<file path="src/rtl/fifo_sched_pkg.sv">
// Shared definitions for the FIFO access scheduler: state encoding and
// width helpers for the occupancy and write-burst counters.
package fifo_sched_pkg;

  localparam logic [1:0] ST_IDLE  = 2'd0;
  localparam logic [1:0] ST_WRITE = 2'd1;
  localparam logic [1:0] ST_READ  = 2'd2;

  typedef enum logic [1:0] {
    IDLE  = ST_IDLE,
    WRITE = ST_WRITE,
    READ  = ST_READ
  } fsched_state_e;

  // Occupancy must be able to represent DEPTH itself, not just DEPTH-1.
  function automatic int level_w(input int depth);
    return $clog2(depth + 1);
  endfunction

  function automatic int burst_w(input int wr_burst);
    return (wr_burst < 1) ? 1 : $clog2(wr_burst + 1);
  endfunction

endpackage

</file>
<file path="src/rtl/fifo_access_sched_rr_arbiter.sv">
// Round-robin arbiter: one-hot grant starting the search at the pointer,
// pointer moves past the winner only when a grant is issued.
module rr_arbiter #(
  parameter int N_REQ = 4
) (
  input  logic             clk_i,
  input  logic             rst_ni,
  input  logic [N_REQ-1:0] req_i,
  input  logic             en_i,
  output logic [N_REQ-1:0] gnt_o
);

  localparam int PW = (N_REQ > 1) ? $clog2(N_REQ) : 1;

  logic [PW-1:0] ptr_q;
  logic [PW-1:0] ptr_d;
  logic          found;

  // Two passes: requesters at or above the pointer first, then the wrap-around.
  always_comb begin
    gnt_o = '0;
    ptr_d = ptr_q;
    found = 1'b0;
    for (int j = 0; j < N_REQ; j++) begin
      if (en_i && !found && req_i[j] && (PW'(j) >= ptr_q)) begin
        gnt_o[j] = 1'b1;
        ptr_d    = PW'((j + 1) % N_REQ);
        found    = 1'b1;
      end
    end
    for (int j = 0; j < N_REQ; j++) begin
      if (en_i && !found && req_i[j] && (PW'(j) < ptr_q)) begin
        gnt_o[j] = 1'b1;
        ptr_d    = PW'((j + 1) % N_REQ);
        found    = 1'b1;
      end
    end
  end

  always_ff @(posedge clk_i or negedge rst_ni) begin
    if (!rst_ni) begin
      ptr_q <= '0;
    end else if (|gnt_o) begin
      ptr_q <= ptr_d;
    end
  end

endmodule

</file>
<file path="src/rtl/fifo_access_sched.sv">
// Scheduler in front of one sync FIFO: round-robin writers, bounded-burst reads,
// shadow occupancy. Optional FSCHED_CHECK_EN adds a sticky flag/shadow sync check.
//
// state    | meaning
// ---------|-------------------------------------------------------------
// ST_IDLE  | no grant last cycle; writes preferred over reads
// ST_WRITE | write granted last cycle; burst_q counts the consecutive writes
// ST_READ  | read granted last cycle; a pending write takes the next slot
module fifo_access_sched
  import fifo_sched_pkg::*;
#(
  parameter int N_REQ    = 4,
  parameter int DEPTH    = 16,
  parameter int WIDTH    = 4,
  parameter int WR_BURST = 4
) (
  input  logic                      clk_i,
  input  logic                      rst_ni,
  input  logic [N_REQ-1:0]          req_i,
  input  logic [N_REQ*WIDTH-1:0]    wdata_i,
  output logic [N_REQ-1:0]          gnt_o,
  input  logic                      rd_req_i,
  output logic                      rd_gnt_o,
  output logic                      rd_valid_o,
  output logic [WIDTH-1:0]          rd_data_o,
  output logic                      fifo_rst_o,
  output logic                      fifo_wr_en_o,
  output logic [WIDTH-1:0]          fifo_wdata_o,
  output logic                      fifo_rd_en_o,
  input  logic [WIDTH-1:0]          fifo_rdata_i,
  input  logic                      fifo_full_i,
  input  logic                      fifo_empty_i,
  output logic [level_w(DEPTH)-1:0] level_o
`ifdef FSCHED_CHECK_EN
  ,
  output logic                      sync_err_o
`endif
);

  localparam int LW = level_w(DEPTH);
  localparam int BW = burst_w(WR_BURST);
  localparam logic [LW-1:0] CNT_MAX   = LW'(DEPTH);
  localparam logic [BW-1:0] BURST_MAX = BW'(WR_BURST);

  logic [1:0]       state_q, state_d;
  logic [BW-1:0]    burst_q, burst_d, burst_inc;
  logic [LW-1:0]    cnt_q;
  logic             fifo_rst_q;
  logic             wr_ok, rd_ok;
  logic             do_wr, do_rd;
  logic [N_REQ-1:0] arb_gnt;
  logic [WIDTH-1:0] wsel;
  logic             fifo_wr_en_q, fifo_rd_en_q, rd_valid_q;
  logic [WIDTH-1:0] fifo_wdata_q;

  // Decisions use only the shadow count; the FIFO's own flags lag by a cycle.
  assign wr_ok = !fifo_rst_q && (cnt_q < CNT_MAX) && (|req_i);
  assign rd_ok = !fifo_rst_q && (cnt_q != '0) && rd_req_i;

  assign burst_inc = (burst_q == BURST_MAX) ? burst_q : burst_q + BW'(1);

  always_comb begin
    do_wr   = 1'b0;
    do_rd   = 1'b0;
    state_d = state_q;
    burst_d = burst_q;
    case (state_q)
      ST_WRITE: begin
        if (rd_ok && (burst_q == BURST_MAX)) begin
          do_rd   = 1'b1;
          state_d = ST_READ;
        end else if (wr_ok) begin
          do_wr   = 1'b1;
          burst_d = burst_inc;
        end else if (rd_ok) begin
          do_rd   = 1'b1;
          state_d = ST_READ;
        end else begin
          state_d = ST_IDLE;
        end
      end
      ST_READ: begin
        if (wr_ok) begin
          do_wr   = 1'b1;
          state_d = ST_WRITE;
          burst_d = BW'(1);
        end else if (rd_ok) begin
          do_rd   = 1'b1;
        end else begin
          state_d = ST_IDLE;
        end
      end
      default: begin
        state_d = ST_IDLE;
        if (wr_ok) begin
          do_wr   = 1'b1;
          state_d = ST_WRITE;
          burst_d = BW'(1);
        end else if (rd_ok) begin
          do_rd   = 1'b1;
          state_d = ST_READ;
        end
      end
    endcase
  end

  rr_arbiter #(
    .N_REQ(N_REQ)
  ) u_arb (
    .clk_i (clk_i),
    .rst_ni(rst_ni),
    .req_i (req_i),
    .en_i  (do_wr),
    .gnt_o (arb_gnt)
  );

  always_comb begin
    wsel = '0;
    for (int k = 0; k < N_REQ; k++) begin
      if (arb_gnt[k]) wsel = wsel | wdata_i[k*WIDTH +: WIDTH];
    end
  end

  always_ff @(posedge clk_i or negedge rst_ni) begin
    if (!rst_ni) begin
      fifo_rst_q   <= 1'b1;
      state_q      <= ST_IDLE;
      burst_q      <= '0;
      cnt_q        <= '0;
      fifo_wr_en_q <= 1'b0;
      fifo_wdata_q <= '0;
      fifo_rd_en_q <= 1'b0;
      rd_valid_q   <= 1'b0;
    end else begin
      fifo_rst_q   <= 1'b0;
      state_q      <= state_d;
      burst_q      <= burst_d;
      if (do_wr)      cnt_q <= cnt_q + LW'(1);
      else if (do_rd) cnt_q <= cnt_q - LW'(1);
      fifo_wr_en_q <= do_wr;
      fifo_wdata_q <= do_wr ? wsel : '0;
      fifo_rd_en_q <= do_rd;
      rd_valid_q   <= fifo_rd_en_q;
    end
  end

  assign gnt_o        = arb_gnt;
  assign rd_gnt_o     = do_rd;
  assign rd_valid_o   = rd_valid_q;
  assign rd_data_o    = fifo_rdata_i;
  assign fifo_rst_o   = fifo_rst_q;
  assign fifo_wr_en_o = fifo_wr_en_q;
  assign fifo_wdata_o = fifo_wdata_q;
  assign fifo_rd_en_o = fifo_rd_en_q;
  assign level_o      = cnt_q;

`ifdef FSCHED_CHECK_EN
  logic sync_err_q;
  logic in_flight;

  // Flags are only comparable once every issued command has landed in the FIFO.
  assign in_flight = fifo_wr_en_q | fifo_rd_en_q | fifo_rst_q;

  always_ff @(posedge clk_i or negedge rst_ni) begin
    if (!rst_ni) begin
      sync_err_q <= 1'b0;
    end else if (!in_flight &&
                 (((cnt_q == CNT_MAX) != fifo_full_i) ||
                  ((cnt_q == '0) != fifo_empty_i))) begin
      sync_err_q <= 1'b1;
    end
  end

  assign sync_err_o = sync_err_q;
`else
  logic unused_flags;
  assign unused_flags = fifo_full_i ^ fifo_empty_i;
`endif

endmodule

</file>
<file path="config.mk">
export PLATFORM = ihp-sg13g2
export DESIGN_NAME = fifo_access_sched
export DESIGN_NICKNAME = d
export VERILOG_FILES = /design/src/rtl/fifo_sched_pkg.sv /design/src/rtl/fifo_access_sched_rr_arbiter.sv /design/src/rtl/fifo_access_sched.sv
export SDC_FILE = /design/constraint.sdc
export NUM_CORES = 1
export LEC_CHECK = 0
export BUFFER_PORTS_ARGS = -buffer_cell sg13g2_buf_2
export CORE_MARGIN = 25
export CORE_UTILIZATION = 44
export DETAILED_ROUTE_END_ITERATION = 8
export PLACE_DENSITY = 0.73
export SLEW_MARGIN = 20
export SYNTH_ARGS = -nofsm -noshare
export SYNTH_HDL_FRONTEND = slang
export SYNTH_SLANG_ARGS = --single-unit
</file>
<file path="constraint.sdc">
create_clock -name clk_i -period 1.1 [get_ports clk_i]
set_input_delay 0 -clock clk_i [delete_from_list [all_inputs] [get_ports clk_i]]
set_output_delay 0 -clock clk_i [all_outputs]
set_load 0.02 [all_outputs]
</file>
==> metrics.txt, run 1 <==
result of the run complete, but fails checks; violated checks setup timing; ratio of cells with drive above 1 in the final layout 34.91%; count of clock tree sinks 20; routed length per instance 26.44 um; unrepaired setup endpoints after global routing yes; worst slack at placement 0.01798 ns; Req. time, crit path 1.16 ns; GRT Util Overall 4.984%; Max Cap Viol 0; total power after layout 2.855 mW; worst hold path class input pin to primary output; clock root buffer buf_2; die extent in y 118.3 um; placed wire-length estimate 3.856 mm; post-route non-filler standard cell count 212; crit path kind flip-flop to flip-flop; mean post-synth cell area 16.17 um^2; synthesized flop and latch total 20; internal power consumption 1.950 mW; starting density of the core 47.23%; number of antenna repair diodes 0; initial drt markers 75; total I/O pin count 51; endpoints failing hold 0; placed cells 175; num tapcells 0; dominant cell type by area after synthesis dfrbpq_1; global-route wire length before repair 7.632 mm; Detail Route Antenna Nets 0; net count of the finished layout 241; headroom to the max-slew limit 89.69%; CP arrival 1.19 ns; # port buffers 40; Placeable Area 4349 um^2; FF+latch area 992.5 um^2; Pleak 112.0 nW; Clk pwr share 9.4%; Layout area overhead 40.64%; number of optimization iterations in the first detailed-route pass 4; maximum clock frequency 0.8878 GHz; Setup violations, final 6; combinational power share 39.6%; peak fanout along the critical path 6; sequential share of the synthesized area 47.71%; die span in x 118.3 um; netlist area before placement 2054 um^2; number of vias per cell 5.962; maximum number of pins on one net before global-route repair 9; predominant post-synthesis flop cell dfrbpq_1; WL final 5.606 mm; count of unresolved DRC violations after routing 0; area of the multi-input gates 968.9 um^2; transition time at the pin with the least slew margin 0.2584 ns; Worst setup endpoint fifo_wdata_o[3]; clock tree buffer depth 2; number of inserted filler cells in the final layout 221; post-synthesis instance total 127; Die Outline Area 14000 um^2; max-fanout violation count 0; via count 1264; worst flop-to-flop path endpoint fifo_wdata_o[3]; source of the worst register-to-register timing path u_arb.ptr_q[0]; reg2reg path depth 6; number of CTS-inserted buffers 5; final critical path time including I/O delays and setup 1.126 ns; number of antenna violations at the first check in global routing 0; top area cells in the synthesized netlist dfrbpq_1 (48%), a221oi_1 (5.7%), nand2_1 (5.3%), o21ai_1 (4.9%), a21oi_1 (4.0%); fin crit share 102.4%; net count after synthesis 156; proportion of power drawn by flip-flops and latches 51.0%; critical path startpoint category flip-flop; nature of the critical path endpoint flip-flop; Congestion Overflow GR 0; register-to-register setup slack -0.03 ns; switching power of the nets 0.9046 mW; Cell variety after synth 30; routability cong. 0.4789; most common cell in the synthesized netlist dfrbpq_1; maximum level of the CTS H-tree 2; Yosys Warn Count 1; clock edge transition at the registers on the reported setup and hold paths 0.07 ns; Max IR drop VDD 0.006625 V; Post-synth top cells dfrbpq_1 (20), nand2_1 (15), o21ai_1 (11); max-slew violation count 0; launching element of the worst setup path u_arb.ptr_q[0]; power per cell area 988.4 nW/um^2; worst skew pair latency 0.20 ns; Setup Skew 0.01344 ns; vias in the first global route 1159; proportion of netlist area held by the largest area contributor 47.71%; row count 17; CTS tree done; worst-case setup margin in the final layout -0.02639 ns; switch share 31.68%
cell families (layout without fill, tap and decap cells):
kind of cell / Yosys count / in the layout / synth area share, %
simple gates: 53 / 53 / 24.29
compound gates: 33 / 33 / 17.40
flops: 20 / 20 / 47.71
buf+inv: 15 / 100 / 6.361
xor+xnor: 3 / 3 / 2.120
mux: 2 / 2 / 1.767
other cells: 1 / 1 / 0.3534
power by group through the flow:
stage / Combinational [mW] / Clock, mW / Sequential (mW)
after floorplan: 0.489 / 0 / 1.55
after global placement: 0.873 / 0 / 1.44
after detailed placement: 0.907 / 0 / 1.45
after CTS: 1.02 / 0.272 / 1.44
after global routing: 1.24 / 0.305 / 1.47
final: 1.13 / 0.269 / 1.46
what timing repair did:
| item | CTS | global route |
|---|---|---|
| resized for setup | 17 | 6 |
| hold buffers | 4 | 0 |
| setup buffers | 14 | 13 |
| pin swaps | 7 | 5 |
| hold endpoints to repair | 4 | 0 |
| endpoints found under the setup margin | 6 | 12 |
per-stage QoR:
stage               area, um^2  util, %  hold slack, ns  setup TNS, ns
floorplan                 2058        -         0.09140        -0.1537
global placement          2448    56.28      0.00007988              0
detailed placement        2448    56.28      0.00007988              0
CTS                       2760    63.45      0.00007988              0
global route              2889    66.42       0.0001300        -0.9565
finish                    2889    66.42      0.00001750       -0.07943
cells in the final DEF (no fill, tap or decap), types with 4 or more instances in the layout:
master	synthesis	layout
buf_8	2	5
and2_1	9	9
a221oi_1	8	8
buf_1	4	34
nand2_1	15	14
o21ai_1	11	11
a21oi_1	9	7
nor3_1	5	4
dfrbpq_2	0	7
dlygate4sd3_1	0	4
buf_2	0	48
dfrbpq_1	20	13
inv_1	8	8
nor2_1	6	4
critical path, stage by stage (launching register included):
cell and delay, ns:
dfrbpq_1 0.24, o21ai_1 0.12, a221oi_1 0.10, buf_2 0.12
buf_1 0.08, a221oi_1 0.19, a21oi_1 0.12
registers in the layout, summed over array words and instances (netlist names):
register      flops
rd_valid_o        1
state_q           2
fifo_wr_en_o      1
fifo_wdata_o      4
level_o           5
fifo_rst_o        1
u_arb.ptr_q       2
burst_q           3
fifo_rd_en_o      1
cell type report:
type	instances	share of cell area (%)
tie cells	1	0.2513
repair buffers	84	27.89
inverters	9	1.884
clock buffers	7	2.073
flip-flops and latches	20	34.36
multi-input cells	91	33.54
worst min-delay path by stage:
stage,startpoint,cells after the start,end
floorplan,fifo_rdata_i[0],1,rd_data_o[0]
detailed placement,fifo_rdata_i[0],0,rd_data_o[0]
global route,fifo_rdata_i[1],0,rd_data_o[1]
finish,fifo_rdata_i[1],0,rd_data_o[1]
CTS,fifo_rdata_i[0],0,rd_data_o[0]
global placement,fifo_rdata_i[0],0,rd_data_o[0]
layer usage:
| metal | vias up | GRT usage, % | wire length (um) |
|---|---|---|---|
| Metal4 | 0 | 0 | 312 |
| Metal5 | - | 0 | 0 |
| Metal1 | 629 | - | - |
| Metal2 | 574 | 14.23 | 3332 |
| Metal3 | 61 | 6.631 | 1961 |
No activity file was read; power rests on OpenSTA's default activity.
==> run 2, diff against run 1 <==
--- a/config.mk
+++ b/config.mk
@@ -5,11 +5,13 @@
 export SDC_FILE = /design/constraint.sdc
 export NUM_CORES = 1
 export LEC_CHECK = 0
-export BUFFER_PORTS_ARGS = -buffer_cell sg13g2_buf_2
-export CORE_MARGIN = 25
-export CORE_UTILIZATION = 44
+export ABC_AREA = 1
+export CORE_AREA = 25 25 88 91
 export DETAILED_ROUTE_END_ITERATION = 8
-export PLACE_DENSITY = 0.73
+export DIE_AREA = 0 0 113 116
+export DONT_BUFFER_PORTS = 1
+export GPL_TIMING_DRIVEN = 1
+export PLACE_DENSITY = 0.67
 export SLEW_MARGIN = 20
 export SYNTH_ARGS = -nofsm -noshare
 export SYNTH_HDL_FRONTEND = slang
==> metrics.txt, run 2 <==
result of the run complete, but fails checks; violated checks hold timing, setup timing; Placeable Area 4010 um^2 (-7.8%); count of unresolved DRC violations after routing 0 (unchanged); top area cells in the synthesized netlist dfrbpq_1 (50%), nand2_1 (12%), nand3_1 (7.4%), a21oi_1 (5.1%), inv_1 (4.5%); final critical path time including I/O delays and setup 1.441 ns (+0.3148 ns); row count 17 (unchanged); total I/O pin count 51 (unchanged); Clk pwr share 8.8% (-0.6 points); CP arrival 1.52 ns (+0.33 ns); Die Outline Area 13110 um^2 (-6.4%); internal power consumption 2.023 mW (+3.7%); netlist area before placement 1956 um^2 (-4.8%); max-slew violation count 0 (unchanged); maximum level of the CTS H-tree 2 (unchanged); Detail Route Antenna Nets 0 (unchanged); unrepaired setup endpoints after global routing yes; net count of the finished layout 231 (-4.1%); number of antenna violations at the first check in global routing 0 (unchanged); headroom to the max-slew limit 90.67% (+0.98 points); critical path startpoint category flip-flop; main combinational cell family by area after synthesis simple AND/OR/NAND/NOR gates; proportion of netlist area held by the largest area contributor 50.09% (+2.4 points); clock root buffer buf_2; worst slack at placement -0.2137 ns (-0.2317 ns); # port buffers 0 (-100%); die extent in y 116 um (-2.0%); placed wire-length estimate 3.481 mm (-9.7%); num tapcells 0 (unchanged); vias in the first global route 1070 (-7.7%); nature of the critical path endpoint flip-flop; Metal3 wire len 1.906 mm (-2.8%); switching power of the nets 0.9966 mW (+10%); GRT Util Overall 5.432% (+0.45 points); power per cell area 1115 nW/um^2 (+13%); simple logic cell fraction of the synthesized area 32.10% (+7.8 points); Congestion Overflow GR 0 (unchanged); area share of xor/xnor cells in the synthesized design 2.226% (+0.11 points); post-synthesis instance total 140 (+10%); commonest non-fill, non-tap cell in the layout buf_1; endpoints failing hold 4 (+4); crit path kind flip-flop to flip-flop; global-route wire length before repair 7.538 mm (-1.2%); mean post-synth cell area 13.97 um^2 (-14%); peak fanout along the critical path 5 (-1); switch share 33.01% (+1.3 points); clock tree buffer depth 2 (unchanged); number of optimization iterations in the first detailed-route pass 4 (unchanged); fin crit share 131.0% (+29 points); number of vias per cell 5.832 (-2.2%); proportion of power drawn by flip-flops and latches 49.8% (-1.2 points); starting density of the core 48.78% (+1.6 points); net count after synthesis 169 (+8.3%); synthesized flop and latch total 20 (unchanged); Max Cap Viol 0 (unchanged); worst skew pair latency 0.20 ns (about the same); Pleak 101.9 nW (-9.0%); routed length per instance 25.83 um (-2.3%); multiplexer share of the synthesized area 0% (-1.8 points); worst-case setup margin in the final layout -0.3412 ns (-0.3148 ns); maximum number of pins on one net before global-route repair 21 (+12); placed cells 171 (-2.3%); maximum clock frequency 0.6939 GHz (-22%); worst hold slack across all endpoints -0.06647 ns (-0.06649 ns); ratio of cells with drive above 1 in the final layout 24.75% (-10 points); Post-synth top cells nand2_1 (31), dfrbpq_1 (20), inv_1 (16), nand3_1 (16); count of clock tree sinks 20 (unchanged); Max IR drop VDD 0.01158 V (+75%); standard cell area after detailed placement 2217 um^2 (-9.4%); Setup Skew 0.01032 ns (-0.003114 ns); Req. time, crit path 1.18 ns (+0.02 ns); DR WL Metal4 379 um (+21%); sequential share of the synthesized area 50.09% (+2.4 points); max reg flops 5 (unchanged); transition time at the pin with the least slew margin 0.2339 ns (-0.02452 ns); post-route non-filler standard cell count 202 (-4.7%); initial drt markers 75 (unchanged); final design area excluding fillers 2707 um^2 (-6.3%); dominant cell type by area after synthesis dfrbpq_1; Layout area overhead 38.40%; via count 1178 (-6.8%); Yosys Warn Count 1 (unchanged); routability cong. 0.4872 (+1.7%); commonest non-fill, non-tap cells in the layout buf_1 (42), nand3_1 (16), nand2_1 (16), nand2_2 (16), dfrbpq_1 (13); CTS tree done; number of inserted filler cells in the final layout 197 (-11%); Setup violations, final 14 (+8); number of CTS-inserted buffers 5 (unchanged); most common cell in the synthesized netlist nand2_1; die span in x 113 um (-4.5%); number of antenna repair diodes 0 (unchanged); post-route Metal2 wirelength 2.922 mm (-12%); highest signal layer in the routed design Metal5; predominant post-synthesis flop cell dfrbpq_1; compound-gate portion of the synthesized area 8.904% (-8.5 points); combinational power share 41.4% (+1.8 points); clock edge transition at the registers on the reported setup and hold paths 0.07 ns (about the same); WL final 5.218 mm (-6.9%); worst hold path class input pin to flip-flop; max-fanout violation count 0 (unchanged); Cell variety after synth 17 (-43%)
==> run 2: cell types whose count changed in the layout (fill, tap and decap cells not counted), moves of 4 or more <==
cell / previous run / this run
nor2b_1: 0 / 6
nand3_1: 2 / 16
a221oi_1: 8 / 0
inv_2: 0 / 4
dlygate4sd3_1: 4 / 10
buf_2: 48 / 10
nor3_1: 4 / 0
o21ai_1: 11 / 7
nand2_2: 1 / 16
nor2_1: 4 / 8
buf_1: 34 / 42
and2_1: 9 / 0
==> run 2: worst paths after layout <==
kind                              start         endpoint  slack, ns  depth (start not counted)
min in group asynchronous        rst_ni       level_o[3]       0.48                          2
min reg2reg                fifo_rd_en_o       rd_valid_o       0.28                          0
max in group asynchronous        rst_ni     fifo_wr_en_o       0.31                          3
max                          burst_q[0]  fifo_wdata_o[0]      -0.34                         11
max reg2reg                  burst_q[0]  fifo_wdata_o[0]      -0.34                         11
min                            req_i[1]  fifo_wdata_o[1]      -0.07                          2
==> run 2: critical path, stage by stage, from the launching register on <==
cell and delay [ns]:
dfrbpq_2 0.20, inv_2 0.03, nand3_1 0.07, o21ai_1 0.16, nand2_2 0.12, o21ai_1 0.09, nand4_1 0.21, o21ai_1 0.13
buf_2 0.13, buf_8 0.09, nand2_2 0.04, nand3_1 0.05
==> run 2: routing by layer <==
layer,global-route usage (%),vias up
Metal5,0,-
Metal4,0.1406,2
Metal2,15.37,521
Metal3,7.083,67
Metal1,-,588
==> run 2: kinds of logic after synthesis <==
kind of cell | after synthesis
DFF | 20
xor gates and xnor gates | 3
buffers and inverters | 21
other | 1
AOI/OAI and AO/OA | 19
and+or+nand+nor | 76
==> run 2: repair_timing <==
action	CTS	global route
hold buffers	9	1
endpoints found under the hold margin	25	5
pin swaps	5	7
gates resized for setup	24	15
setup buffers	12	5
endpoints found under the setup margin	16	21
==> run 2: final cells by class <==
| cell class | instances | area (um^2) | area share (%) |
|---|---|---|---|
| flip-flops and latches | 20 | 992.5 | 36.66 |
| multi-input cells | 98 | 930.8 | 34.38 |
| repair buffers | 60 | 616.9 | 22.79 |
| inverters | 16 | 99.79 | 3.686 |
| clock buffers | 7 | 59.88 | 2.212 |
| tie cells | 1 | 7.258 | 0.2681 |
==> run 2: power by group through the flow <==
stage	Clock [mW]	Sequential, mW	Combinational, mW
floorplan	0	1.56	0.557
global placement	0	1.51	0.944
detailed placement	0	1.52	0.967
CTS	0.274	1.51	1.14
global route	0.308	1.53	1.37
finish	0.265	1.50	1.25
==> run 2: stage by stage <==
stage / setup TNS [ns] / hold slack, ns / power, mW / util (%)
global placement: -1.637 / 0.00007988 / 2.453 / 55.29
detailed placement: -2.201 / 0.00007988 / 2.489 / 55.29
floorplan: -2.192 / 0.09140 / 2.117 / -
global route: -5.983 / -0.09623 / 3.211 / 67.51
CTS: -3.189 / -0.07442 / 2.918 / 64.89
finish: -4.015 / -0.06647 / 3.020 / 67.51
